<file path="config.mk">
export PLATFORM = asap7
export DESIGN_NAME = ctrl_pipe
export DESIGN_NICKNAME = d
export VERILOG_FILES = /design/src/rtl/ctrl_pkg.sv /design/src/rtl/ctrl_decode.sv /design/src/rtl/ctrl_pipe.sv
export SDC_FILE = /design/constraint.sdc
export NUM_CORES = 1
export LEC_CHECK = 0
export ABC_AREA = 1
export BUFFER_PORTS_ARGS = -buffer_cell BUFx2_ASAP7_75t_R
export CAP_MARGIN = 20
export CORE_ASPECT_RATIO = 0.75
export CORE_MARGIN = 1
export CORE_UTILIZATION = 45
export CORNER = BC
export CTS_CLUSTER_SIZE = 28
export DETAILED_ROUTE_END_ITERATION = 12
export PLACE_DENSITY_LB_ADDON = 0.1
export SLEW_MARGIN = 10
export SYNTH_ARGS = -nofsm -noshare
export SYNTH_HDL_FRONTEND = slang
export SYNTH_SLANG_ARGS = --single-unit
</file>
<file path="constraint.sdc">
# times in ps, capacitances in fF
create_clock -name clk_i -period 310 [get_ports clk_i]
set_clock_uncertainty 5 [all_clocks]
set_input_delay 62 -clock clk_i [delete_from_list [all_inputs] [get_ports clk_i]]
set_output_delay 62 -clock clk_i [all_outputs]
set_load 0.5 [all_outputs]
</file>
<file path="src/rtl/ctrl_pkg.sv">
`default_nettype none
// ============================================================================
//  Module   : ctrl_pkg
//  Purpose  : Shared opcode constants, ID/EX control word and FSM state type
//             for the ctrl_pipe control/hazard block.
//  Revision : 1.0 - initial release
// ============================================================================
package ctrl_pkg;

    localparam logic [6:0] c_opRtype  = 7'b0110011;
    localparam logic [6:0] c_opItype  = 7'b0010011;
    localparam logic [6:0] c_opLoad   = 7'b0000011;
    localparam logic [6:0] c_opStore  = 7'b0100011;
    localparam logic [6:0] c_opBranch = 7'b1100011;

    typedef struct packed {
        logic       regWrite;
        logic       memToReg;
        logic       memRead;
        logic       memWrite;
        logic [1:0] aluOp;
        logic       aluSrc;
        logic       branch;
    } ctrl_word_t;

    localparam ctrl_word_t c_ctrlBubble = '0;

    typedef enum logic [0:0] {
        ST_RUN   = 1'b0,
        ST_STALL = 1'b1
    } state_t;

endpackage : ctrl_pkg
`default_nettype wire

</file>
<file path="src/rtl/ctrl_decode.sv">
`default_nettype none
// ============================================================================
//  Module   : ctrl_decode
//  Purpose  : Combinational opcode decoder; unknown opcodes yield a bubble
//             control word and raise the illegal flag.
//  Revision : 1.0 - initial release
// ============================================================================
module ctrl_decode
    import ctrl_pkg::*;
(
    input  logic [6:0]  op_i,
    output ctrl_word_t  ctrl_o,
    output logic        illegal_o
);

    always_comb begin
        ctrl_o    = c_ctrlBubble;
        illegal_o = 1'b0;
        case (op_i)
            c_opRtype: begin
                ctrl_o.regWrite = 1'b1;
                ctrl_o.aluOp    = 2'b10;
            end
            c_opItype: begin
                ctrl_o.regWrite = 1'b1;
                ctrl_o.aluOp    = 2'b11;
                ctrl_o.aluSrc   = 1'b1;
            end
            c_opLoad: begin
                ctrl_o.regWrite = 1'b1;
                ctrl_o.memToReg = 1'b1;
                ctrl_o.memRead  = 1'b1;
                ctrl_o.aluSrc   = 1'b1;
            end
            c_opStore: begin
                ctrl_o.memWrite = 1'b1;
                ctrl_o.aluSrc   = 1'b1;
            end
            c_opBranch: begin
                ctrl_o.aluOp    = 2'b01;
                ctrl_o.branch   = 1'b1;
            end
            default: illegal_o = 1'b1;
        endcase
    end

endmodule : ctrl_decode
`default_nettype wire

</file>
<file path="src/rtl/ctrl_pipe.sv">
`default_nettype none
// ============================================================================
//  Module   : ctrl_pipe
//  Purpose  : ID-stage control: decode into the ID/EX register, load-use
//             stall FSM (LOAD_LAT bubbles, legal 1..3), branch flush and
//             optional perf counters (enabled by CTRL_PIPE_PERF_CNT_EN).
//  Revision : 1.0 - initial release
// ============================================================================
module ctrl_pipe
    import ctrl_pkg::*;
#(
    parameter int REG_AW   = 5,
    parameter int LOAD_LAT = 1,
    parameter int CNT_W    = 16
) (
    input  logic              clk_i,
    input  logic              rst_i,
    input  logic              valid_i,
    input  logic [6:0]        op_i,
    input  logic [REG_AW-1:0] rs1_i,
    input  logic [REG_AW-1:0] rs2_i,
    input  logic [REG_AW-1:0] rd_i,
    input  logic              branch_taken_i,
    output logic              ex_regwrite_o,
    output logic              ex_memtoreg_o,
    output logic              ex_memread_o,
    output logic              ex_memwrite_o,
    output logic [1:0]        ex_aluop_o,
    output logic              ex_alusrc_o,
    output logic              ex_branch_o,
    output logic [REG_AW-1:0] ex_rd_o,
    output logic              stall_o,
    output logic              flush_o,
    output logic              illegal_o,
    output logic [CNT_W-1:0]  stall_cnt_o,
    output logic [CNT_W-1:0]  flush_cnt_o
);

    // Two bits cover the largest remaining-stall count (LOAD_LAT-1 = 2).
    localparam logic [1:0] c_latInit = 2'(LOAD_LAT - 1);

    ctrl_word_t        w_decCtrl;
    logic              w_decIllegal;
    logic              w_hazard;
    logic              w_issue;
    state_t            r_state;
    state_t            w_nextState;
    logic [1:0]        r_latCnt;
    logic [1:0]        w_nextLatCnt;
    ctrl_word_t        r_exCtrl;
    logic [REG_AW-1:0] r_exRd;
    logic              r_illegal;

    ctrl_decode u_decode (
        .op_i      (op_i),
        .ctrl_o    (w_decCtrl),
        .illegal_o (w_decIllegal)
    );

    // A bubble in EX has rd 0 and memRead 0, so it can never match.
    assign w_hazard = valid_i & r_exCtrl.memRead & (r_exRd != '0) &
                      ((r_exRd == rs1_i) | (r_exRd == rs2_i));

    assign flush_o  = branch_taken_i & valid_i;
    assign stall_o  = ~flush_o & ((r_state == ST_STALL) | w_hazard);
    assign w_issue  = valid_i & ~stall_o & ~flush_o;

    always_ff @(posedge clk_i) begin
        if (rst_i) begin
            r_state  <= ST_RUN;
            r_latCnt <= 2'd0;
        end else begin
            r_state  <= w_nextState;
            r_latCnt <= w_nextLatCnt;
        end
    end

    always_comb begin
        w_nextState  = r_state;
        w_nextLatCnt = r_latCnt;
        case (r_state)
            ST_RUN: begin
                if (w_hazard && !flush_o && (LOAD_LAT > 1)) begin
                    w_nextState  = ST_STALL;
                    w_nextLatCnt = c_latInit;
                end
            end
            ST_STALL: begin
                if (flush_o || (r_latCnt == 2'd1)) begin
                    w_nextState  = ST_RUN;
                    w_nextLatCnt = 2'd0;
                end else begin
                    w_nextLatCnt = r_latCnt - 2'd1;
                end
            end
            default: begin
                w_nextState  = ST_RUN;
                w_nextLatCnt = 2'd0;
            end
        endcase
    end

    // Illegal is reported only when the instruction would really have issued,
    // so a held (stalled) instruction does not pulse repeatedly.
    always_ff @(posedge clk_i) begin
        if (rst_i) begin
            r_exCtrl  <= c_ctrlBubble;
            r_exRd    <= '0;
            r_illegal <= 1'b0;
        end else begin
            r_exCtrl  <= w_issue ? w_decCtrl : c_ctrlBubble;
            r_exRd    <= (w_issue && !w_decIllegal) ? rd_i : '0;
            r_illegal <= w_issue & w_decIllegal;
        end
    end

    assign ex_regwrite_o = r_exCtrl.regWrite;
    assign ex_memtoreg_o = r_exCtrl.memToReg;
    assign ex_memread_o  = r_exCtrl.memRead;
    assign ex_memwrite_o = r_exCtrl.memWrite;
    assign ex_aluop_o    = r_exCtrl.aluOp;
    assign ex_alusrc_o   = r_exCtrl.aluSrc;
    assign ex_branch_o   = r_exCtrl.branch;
    assign ex_rd_o       = r_exRd;
    assign illegal_o     = r_illegal;

`ifdef CTRL_PIPE_PERF_CNT_EN
    localparam logic [CNT_W-1:0] c_cntOne = {{(CNT_W-1){1'b0}}, 1'b1};

    logic [CNT_W-1:0] r_stallCnt;
    logic [CNT_W-1:0] r_flushCnt;

    // Saturating event counters: they stick at all-ones.
    always_ff @(posedge clk_i) begin
        if (rst_i) begin
            r_stallCnt <= '0;
            r_flushCnt <= '0;
        end else begin
            if (stall_o && (r_stallCnt != '1)) r_stallCnt <= r_stallCnt + c_cntOne;
            if (flush_o && (r_flushCnt != '1)) r_flushCnt <= r_flushCnt + c_cntOne;
        end
    end

    assign stall_cnt_o = r_stallCnt;
    assign flush_cnt_o = r_flushCnt;
`else
    assign stall_cnt_o = '0;
    assign flush_cnt_o = '0;
`endif

endmodule : ctrl_pipe
`default_nettype wire

</file>
==> results of run 1 <==
-- flip-flops by register name (all words and copies together) (netlist names) --
register,count
r_latCnt,2
ex_regwrite_o,1
r_state,1
ex_memtoreg_o,1
ex_branch_o,1
ex_rd_o,5
ex_memwrite_o,1
ex_aluop_o,2
ex_alusrc_o,1
illegal_o,1
-- worst paths after layout --
kind / from / endpoint / slack (ps) / depth (start not counted)
max reg2reg: ex_rd_o[1]$_SDFF_PP0_ / ex_aluop_o[0]$_SDFF_PP0_ / 121 / 6
max: ex_rd_o[1]$_SDFF_PP0_ / stall_o / 66 / 6
min reg2reg: r_latCnt[1]$_SDFFE_PP0P_ / r_latCnt[1]$_SDFFE_PP0P_ / 43 / 3
min: rst_i / r_latCnt[1]$_SDFFE_PP0P_ / 33 / 2
-- cells by family after synthesis --
logic type                share of synthesized area, %
AOI/OAI and AO/OA                                 7.64
xor gates and xnor gates                          10.3
buffers and inverters                             26.9
DFF                                               29.8
other                                            0.280
and+or+nand+nor                                   25.1
-- synth_stat cells --
master / n
BUFx2_ASAP7_75t_R: 35
INVx1_ASAP7_75t_R: 32
DFFHQNx1_ASAP7_75t_R: 16
NOR3x1_ASAP7_75t_R: 10
XOR2x2_ASAP7_75t_R: 9
NAND2x1_ASAP7_75t_R: 6
NOR2x1_ASAP7_75t_R: 5
AO21x1_ASAP7_75t_R: 4
AOI21x1_ASAP7_75t_R: 4
AND3x1_ASAP7_75t_R: 3
AND2x2_ASAP7_75t_R: 2
AND4x1_ASAP7_75t_R: 1
AND4x2_ASAP7_75t_R: 1
AO221x1_ASAP7_75t_R: 1
BUFx12f_ASAP7_75t_R: 1
NAND3x1_ASAP7_75t_R: 1
NAND3x2_ASAP7_75t_R: 1
NOR2x2_ASAP7_75t_R: 1
OA211x2_ASAP7_75t_R: 1
OAI21x1_ASAP7_75t_R: 1
OR4x1_ASAP7_75t_R: 1
TIELOx1_ASAP7_75t_R: 1
XNOR2x2_ASAP7_75t_R: 1
-- layer usage --
metal / GRT usage [%] / share of wire [%]
M2: 9.50 / 35
M3: 7.96 / 36
M4: 4.83 / 19
M5: 3.60 / 8.9
M6: 0 / 0
M7: 0 / 0
-- final cells by class --
cell class	instances	share of cell area, %
tap	36	5.69
inverter	32	7.59
timing repair buffer	41	16.2
multi-input combinational	53	36.4
sequential	16	25.3
tie	32	7.59
clock buffer	3	1.19
-- where the power goes --
group          internal (mW)  switching [mW]
sequential            0.0777        0.000148
clock                 0.0132          0.0228
combinational         0.0120          0.0127
total                  0.103          0.0356
-- critical path: cells and delay by family (launching register included) --
family                 cells  cell delay (ps)
flip-flops                 1               48
AO/OA/AOI/OAI              2               30
XOR/XNOR                   1               26
AND/OR/NAND/NOR            2               24
buffers and inverters      1               16
==> metrics list, run 1 <==
- Status: complete, no violations
- Startpoint class of the critical path: register
- For this run, the number of standard cells in the final layout without fillers is 213.
* Top-level port count: 74
* Clk slew on worst S/H paths: 19 ps
- The clock drives 16 sinks.
- Worst Max-Slew Pin Slew: 75.7 ps
- The die is 8.81 um wide.
- TritonCTS buffer count: 3
- Share of final-layout standard cells stronger than drive strength 1: 33.9%
* Core footprint: 32.8 um2
* Worst Path Max Fanout: 4
- Clock latency on the worst-skew pair: 31 ps
- Wire segments on M4 add up to 50 um in the final route.
- Most common cell after layout, fill and taps aside: BUFx2_ASAP7_75t_R
- Routability-driven placement finished with a final weighted congestion of 0.523.
* Sequential share of the synthesized area: 29.8%
- Final global-route overflow total: 0
* Iteration-0 DRC Markers: 15
- CTS Root Buffer Type: BUFx2_ASAP7_75t_R
- The detail route stage leaves a number of antenna-violating nets equal to 0.
* Max IR drop VDD: about 1.5 mV
- M2 layer wirelength in the final routing: approximately 90 um
* Final Util: 56.2%
* Maximum clock rate: 4100 MHz
* Worst Slack Setup Final: around 66 ps
- Clock tree from TritonCTS: built
- Setup total negative slack on the finished layout was measured at 0 ps.
* Critical path endpoint category: output pin
- The critical path goes through XOR2x2 > NAND3x1 > NOR2x1 > OAI21x1 > AOI21x1 > BUFx2.
- The top cell type by area accounts for 29.8% of the synthesized area.
* Distinct cell type count of the synthesized netlist: 23
* Largest net degree at the start of global routing: 13
- Setup repair after global routing missed its margin: no
* Row Count: 18
- The number of global-route vias before repair came to 1,039.
* DP Wirelength: 235 um
* Count of input and output buffers: 41
* Cell taking the most area after synthesis: DFFHQNx1_ASAP7_75t_R
- Setup violations remaining at the end of the flow were counted as 0.
* Rel. slew slack: approximately three quarters
- Count of buffers added by post-CTS timing repair for setup: 0
* Maximum count of clock buffers along a single path: 2
- Gate count of the mapped netlist: ~140
- The path class of the tightest hold or removal check is input pin to register.
- The number of max-slew violations in the final report is 0.
- After layout, the minimum clock period comes to 244 ps.
* Via-per-instance ratio: 4.70
- Hold Vio Cnt, Final: 0
* Cell area after layout: 18.4 um2
- Hold bufs inserted after CTS: 0
- Synthesis Warnings: 1
- Area used by sequential logic in the layout: 4.67 um2
* Die span in y: slightly above 7 um
* Synth top area cells: DFFHQNx1_ASAP7_75t_R, BUFx2_ASAP7_75t_R, NOR3x1_ASAP7_75t_R
- For this design the static power due to leakage is 9.64 nW.
- Routed length on M3: 93 um
- Total Wirelength: 258 um
- Die area: around 63 um2
- The mapped netlist covers 15.6 um2.
- Top library cells by usage in the layout, fill and taps aside: BUFx2_ASAP7_75t_R, INVx1_ASAP7_75t_R, TIELOx1_ASAP7_75t_R
- Area delta synth->final: 17.9%
- Summing over every cut layer, the via total after detailed routing is 1,001.
- For this design the ratio of total power to cell area is 7510 nW/um2.
- DRC errors left: 0
- CTS built an H-tree with a depth of 1.
- The multi-input combinational cells in the finished layout cover a total of 6.72 um2.
- ANT cells: 0
- Layout net count: approximately 210
- Worst slack, placed: a little under 80 ps
- The slowest stage of the critical path belongs to the cell DFFHQNx1_ASAP7_75t_R.
- Post-Place Cells: 210
- Dividing the detail-routed wire length by the instance count gives 1.21 um.
* Period Utilization, post-route: 78.8%
- Each instance of the synthesized netlist takes up on average around 0.11 um2.
- GRT Overall Usage: 5.13%
- At the worst endpoint, the arrival time is 177 ps.
- Gates resized during post-CTS repair numbered 0.
- Max-cap violations in this run came to 0.
- In this design, the stage delay of the slowest critical-path cell is 48 ps.
* Count of fill cells added during filler insertion: 181
- The completed layout was analyzed and its total power is 0.139 mW.
* Synthesized flop and latch total: 16
- The first global-routing pass estimated 408 um of wire.
* Crit path kind: register to output pin
* Worst Path Required: 243 ps
- Area after detailed placement: 18.2 um2
- For this configuration, the core starts out at a cell density of 47.7%.
* Worst hold-check slack: 32.6 ps
* Drt pass-1 iters: 2
Note: power is estimated with default switching activity, not from simulation.
==> run 2, diff against run 1 <==
==> constraint.sdc (replaced) <==
# times in ps, capacitances in fF
create_clock -name clk_i -period 255 [get_ports clk_i]
set_clock_uncertainty 5 [all_clocks]
set_input_delay 51 -clock clk_i [delete_from_list [all_inputs] [get_ports clk_i]]
set_output_delay 51 -clock clk_i [all_outputs]
set_load 0.5 [all_outputs]
==> metrics list, run 2 (same netlist as run 1, synthesis figures left out) <==
- Post-Place Cells: 210
- Clock tree from TritonCTS: built
- Counting the fill cells in the layout gives 190.
- In this run the horizontal extent of the chip is 8.81 um.
- In the detailed route, the total length drawn on M4 is approximately 50 um.
- M2 layer wirelength in the final routing: 91 um
* Endpoints failing setup: 0
* Hold bufs inserted after CTS: 0
- In this run the standard cell core region covers approximately 33 um2.
- Post_cts resized: 0
- For this run, the slowest stage of the critical path takes 49 ps.
- Detailed routing inserted a total of 998 vias.
- In this run the critical register-to-register path is captured at ex_aluop_o[0]$_SDFF_PP0_.
* Chain of cells forming the critical path: XOR2x2 > NAND3x1 > NOR2x1 > OAI21x1 > AOI21x1 > BUFx2
- Total Wirelength: 259 um
* Top library cells by usage in the layout, fill and taps aside: BUFx2_ASAP7_75t_R, INVx1_ASAP7_75t_R, TIELOx1_ASAP7_75t_R
* ANT cells: 0
- Buffers placed on the I/O ports in this run total 41.
- In the routed design, unresolved DRC markers number 0.
* Maximum count of clock buffers along a single path: 2
- Entering global routing, the biggest net connects 13 pins.
* Max Cap Violations: 0
- After floorplanning, the core was divided into 18 placement rows.
* Number of nets with antenna violations after detailed routing: 0
- Drt pass-1 iters: 2
- The register with the most flip-flops in the layout has 5 of them.
- Layout net count: 205
* Share of final-layout standard cells stronger than drive strength 1: 34.3%
- Period Utilization, post-route: between 90 and 100%
- Area delta synth->final: 18.6%
- Total clock sinks: 16
- For this block, the initial DRC count from the detailed router was 13.
* Worst reg-to-reg path cell count: 6
- Worst Path Max Fanout: 4
* Die span in y: approximately 7 um
- In this run the clock root is driven by a BUFx2_ASAP7_75t_R.
- Max-slew violations: 0
- After clock tree synthesis, the clock-pin slew on the worst setup and hold paths is 21 ps.
* Final global-route overflow total: 0
- The finished layout holds 214 standard cells, fillers aside.
- TritonCTS buffer count: 3
- The number of buffers and inverters on the critical path is 1.
* Gate family responsible for the most delay along the worst path: flip-flops
- After legalization and detailed placement, the total HPWL measured roughly 230 um.
* Leakage component of the power: a little under 10 nW
* Worst Path Required: 199 ps
- Startpoint class of the critical path: register
- Critical path endpoint category: output pin
- GRT Overall Usage: 5.15%
- Dividing total power by cell area gives a power density of slightly below 10,000 nW/um2.
- Setup repair after global routing missed its margin: no
* Rel. slew slack: between 70% and 80%
- For this run, the top clock speed supported by timing is 4250 MHz.
- Level count of the clock H-tree: 1
- At the pin with the least slew margin, the transition time is approximately 76 ps.
- The number of global-route vias before repair is approximately 1,100.
- The die covers approximately 63 um2.
- Setup slack of the most critical reg-to-reg path: between 60 and 70 ps
- Count of buffers added by post-CTS timing repair for setup: 0
- First-pass GRT wire length: 412 um
* Crit path kind: register to output pin
* Top-level port count: 74
- Hold Vio Cnt, Final: 0
- Slowest stage cell on the critical path: DFFHQNx1_ASAP7_75t_R
- The worst hold path terminates at r_latCnt[1]$_SDFFE_PP0P_.
- In this run the critical register-to-register path is launched from ex_rd_o[1]$_SDFF_PP0_.
* Most common cell after layout, fill and taps aside: BUFx2_ASAP7_75t_R
- The initial utilization of the core area, before any placement, comes to 47.7%.
* Hold Path Class: input pin to register
- The run finished with clean final reports.
* Final worst path period need: 235 ps
* Via-per-instance ratio: 4.66
- For the worst setup path, the data arrival time is about 180 ps.
* Hold_sp: rst_i
- Average detailed-routed wire length per instance: between 1 and 1.5 um
- Hold Crit Depth: 2
- Routed length on M3: 92 um
* Max IR drop VDD: between 1.5 and 2 mV
- Worst hold-check slack: around 20 ps
- Setup TNS: 0 ps
- Clock latency on the worst-skew pair: 32 ps
- Placer's final routability congestion estimate: between 0.5 and 0.6
run 2: metrics by stage:
stage,util (%),area [um2],power (mW),setup WS [ps]
5_1_grt,56.6,18.6,0.185,13.7
4_1_cts,56.6,18.6,0.181,18.7
6_report,56.6,18.6,0.180,19.7
3_5_place_dp,55.6,18.2,0.128,46.3
3_3_place_gp,55.6,18.2,0.128,46.1
2_1_floorplan,-,17.0,0.127,78.0
run 2: worst max-delay path by stage:
stage | start | end | cells after the start
final | ex_rd_o[1]$_SDFF_PP0_ | stall_o | 6
after CTS | ex_rd_o[1]$_SDFF_PP0_ | stall_o | 6
after detailed placement | rs2_i[1] | stall_o | 7
after global routing | ex_rd_o[1]$_SDFF_PP0_ | stall_o | 6
after floorplan | rs2_i[1] | ex_aluop_o[0]$_SDFF_PP0_ | 7
after global placement | rs2_i[1] | stall_o | 7
run 2: worst reg2reg max path: cells and delay by family, from the launching register on:
| kind | cells | stage delay (ps) |
|---|---|---|
| and+or+nand+nor | 3 | 55 |
| AOI/OAI and AO/OA | 2 | 42 |
| xor gates and xnor gates | 1 | 27 |
| DFF | 1 | 49 |
run 2: cell type report:
class | count | area (um2) | area share, %
timing repair buffer | 41 | 2.99 | 16.1
tie | 32 | 1.40 | 7.54
clock buffer | 4 | 0.335 | 1.81
sequential | 16 | 4.67 | 25.1
multi-input combinational | 53 | 6.72 | 36.2
tap | 36 | 1.05 | 5.66
inverter | 32 | 1.40 | 7.54
run 2: where the power goes:
group / switching [mW] / internal (mW)
Sequential: 0.000179 / 0.0943
Clock: 0.0306 / 0.0254
Combinational: 0.0154 / 0.0146
run 2: layer usage:
layer  vias to the layer above  GRT usage [%]
M7                           -              0
M3                          82           8.02
M6                           0              0
M4                          28           4.57
M5                           2           3.96
M1                         427              -
M2                         459           9.45
==> run 3, diff against run 2 <==
--- a/config.mk
+++ b/config.mk
@@ -14,7 +14,7 @@
 export CORNER = BC
 export CTS_CLUSTER_SIZE = 28
 export DETAILED_ROUTE_END_ITERATION = 12
-export PLACE_DENSITY_LB_ADDON = 0.1
+export PLACE_DENSITY = 0.9
 export SLEW_MARGIN = 10
 export SYNTH_ARGS = -nofsm -noshare
 export SYNTH_HDL_FRONTEND = slang
==> metrics list, run 3 (same netlist as run 1, synthesis figures left out) <==
- Initial Util: between 40% and 50%
* Placer's final routability congestion estimate: 0.504
- The region available for standard cell placement spans 32.8 um2.
* TritonCTS buffer count: 3
* Die Width: 8.81 um
* Critical path endpoint category: output pin
- Buffers placed on the I/O ports in this run total ~40.
- Gate family responsible for the most delay along the worst path: flip-flops
* Average detailed-routed wire length per instance: 1.21 um
- Area after detailed placement: 18.2 um2
- Max IR drop VDD: 2.27 mV
- The final route contains between 1,000 and 1,500 vias.
* Count of fill cells added during filler insertion: 183
- The critical path is of the register to output pin type.
- Worst Path Required: 199 ps
* Via count of the first global-routing pass: 1,104
- Area delta synth->final: 17.9%
* Top library cells by usage in the layout, fill and taps aside: BUFx2_ASAP7_75t_R, INVx1_ASAP7_75t_R, TIELOx1_ASAP7_75t_R
- Max-slew violations: 0
- The die is 7.11 um tall.
- Max reg flops: 5
- Status: complete, no violations
- In the finished design, the share of the clock period the worst path needs comes to 91.8%.
- Global routing used ~5.3% of the available tracks.
* Post_cts resized: 0
* Largest net degree at the start of global routing: 13
- Hold repair after CTS inserted 0 buffers.
- Iteration-0 DRC Markers: 24
- Clock latency on the worst-skew pair, taken at its later pin, is 31 ps.
- For this run, design rule violations remaining after detail routing come to 0.
* Level count of the clock H-tree: 1
- Final worst path period need: 234 ps
- Share of final-layout standard cells stronger than drive strength 1: 33.9%
- Total clock sinks: 16
* Setup repair after global routing missed its margin: no
- CTS Root Buffer Type: BUFx2_ASAP7_75t_R
- Leaving out fill and tap cells, the most frequent cell in the layout is BUFx2_ASAP7_75t_R.
- For this design the ratio of total power to cell area is 9120 nW/um2.
- Row Count: 18
- Number of nets with antenna violations after detailed routing: 0
- The tightest min-delay check is of the input pin to register type.
- Endpoints failing setup: 0
* Total Wirelength: 258 um
- Derived from the worst setup path, the maximum achievable clock frequency is 4270 MHz.
- Together, buffers and inverters on the worst path number 1.
- Rel. slew slack: 76.0%
* Startpoint class of the critical path: register
- DP Wirelength: approximately 240 um
- Arrival time of the worst setup path: 178 ps
* Drt pass-1 iters: 4
* Chain of cells forming the critical path: XOR2x2 > NAND3x1 > NOR2x1 > OAI21x1 > AOI21x1 > BUFx2
- Summed over all failing endpoints, the final setup total negative slack is 0 ps.
- Cell area after layout: about 18 um2
- In the routed layout, each cell is associated on average with a via count of between 4 and 5.
- TritonCTS built the clock tree.
- Across the run, the number of max-cap violations was 0.
- For this run, the slowest stage of the critical path takes around 49 ps.
* Worst Max-Slew Pin Slew: between 70 and 80 ps
- The count of final hold-check violations is 0.
- Worst Path Max Fanout: 4
- First-pass GRT wire length: approximately 420 um
- Leakage component of the power: between 9 and 10 nW
- The floorplan step defined a die boundary enclosing about 63 um2.
- In this run the post-CTS setup repair buffer count came out at 0.
- ANT cells: 0
- Layout net count: 205
* Area used by sequential logic in the layout: 4.67 um2
* Maximum count of clock buffers along a single path: 2
- Multi-input gate area in the final layout: 6.72 um2
- Slowest stage cell on the critical path: DFFHQNx1_ASAP7_75t_R
- For this run the aggregate overflow at the end of global routing stands at 0.
- Clk slew on worst S/H paths: 19 ps
- For this design the top-level I/O count stands at 74.
## run 3: cell count changes in the layout (fill, tap and decap cells not counted), sizes merged
cell / delta
BUF: -1
## run 3: worst register-to-register path, stage by stage (launching register included)
cell                  delay (ps)
DFFHQNx1_ASAP7_75t_R          49
XOR2x2_ASAP7_75t_R            27
NAND3x1_ASAP7_75t_R           14
NOR2x1_ASAP7_75t_R            10
OAI21x1_ASAP7_75t_R           21
NAND3x2_ASAP7_75t_R           30
AOI21x1_ASAP7_75t_R           23
## run 3: path summary, 6_finish.rpt
kind                            startpoint                       end  slack (ps)  depth (start not counted)
hold / removal                       rst_i  r_latCnt[1]$_SDFFE_PP0P_          21                          2
hold reg to reg   r_latCnt[1]$_SDFFE_PP0P_  r_latCnt[1]$_SDFFE_PP0P_          43                          3
setup reg to reg     ex_rd_o[1]$_SDFF_PP0_  ex_aluop_o[0]$_SDFF_PP0_          64                          6
setup / recovery     ex_rd_o[1]$_SDFF_PP0_                   stall_o          21                          6
## run 3: metal layers
layer | GRT usage, % | routed length (um) | vias up
M7 | 0 | 0 | -
M2 | 9.37 | 77 | 477
M1 | - | - | 425
M3 | 9.42 | 106 | 94
M5 | 4.66 | 37 | 0
M4 | 3.18 | 36 | 49
M6 | 0 | 0 | 0
## run 3: final cells by class
type	instances	area share (%)
Clock buffer	3	1.19
Inverter	32	7.59
Multi-Input combinational cell	53	36.4
Sequential cell	16	25.3
Tap cell	36	5.69
Tie cell	32	7.59
Timing Repair Buffer	41	16.2
## run 3: power breakdown
group          switching (mW)  internal, mW
Clock                  0.0276        0.0161
Sequential           0.000193        0.0945
Combinational          0.0153        0.0146
Total                  0.0430         0.125
## run 3: through the flow
stage / total power [mW] / setup slack, ps / utilization [%] / hold WS [ps] / instances
after global routing: 0.174 / 14.3 / 56.2 / 18.7 / 213
final: 0.168 / 20.9 / 56.2 / 20.7 / 213
after global placement: 0.127 / 46.7 / 55.6 / 42.9 / 210
after detailed placement: 0.128 / 45.8 / 55.6 / 43.4 / 210
after floorplan: 0.127 / 78.0 / - / 40.7 / 169
after CTS: 0.169 / 19.8 / 56.2 / 19.8 / 213
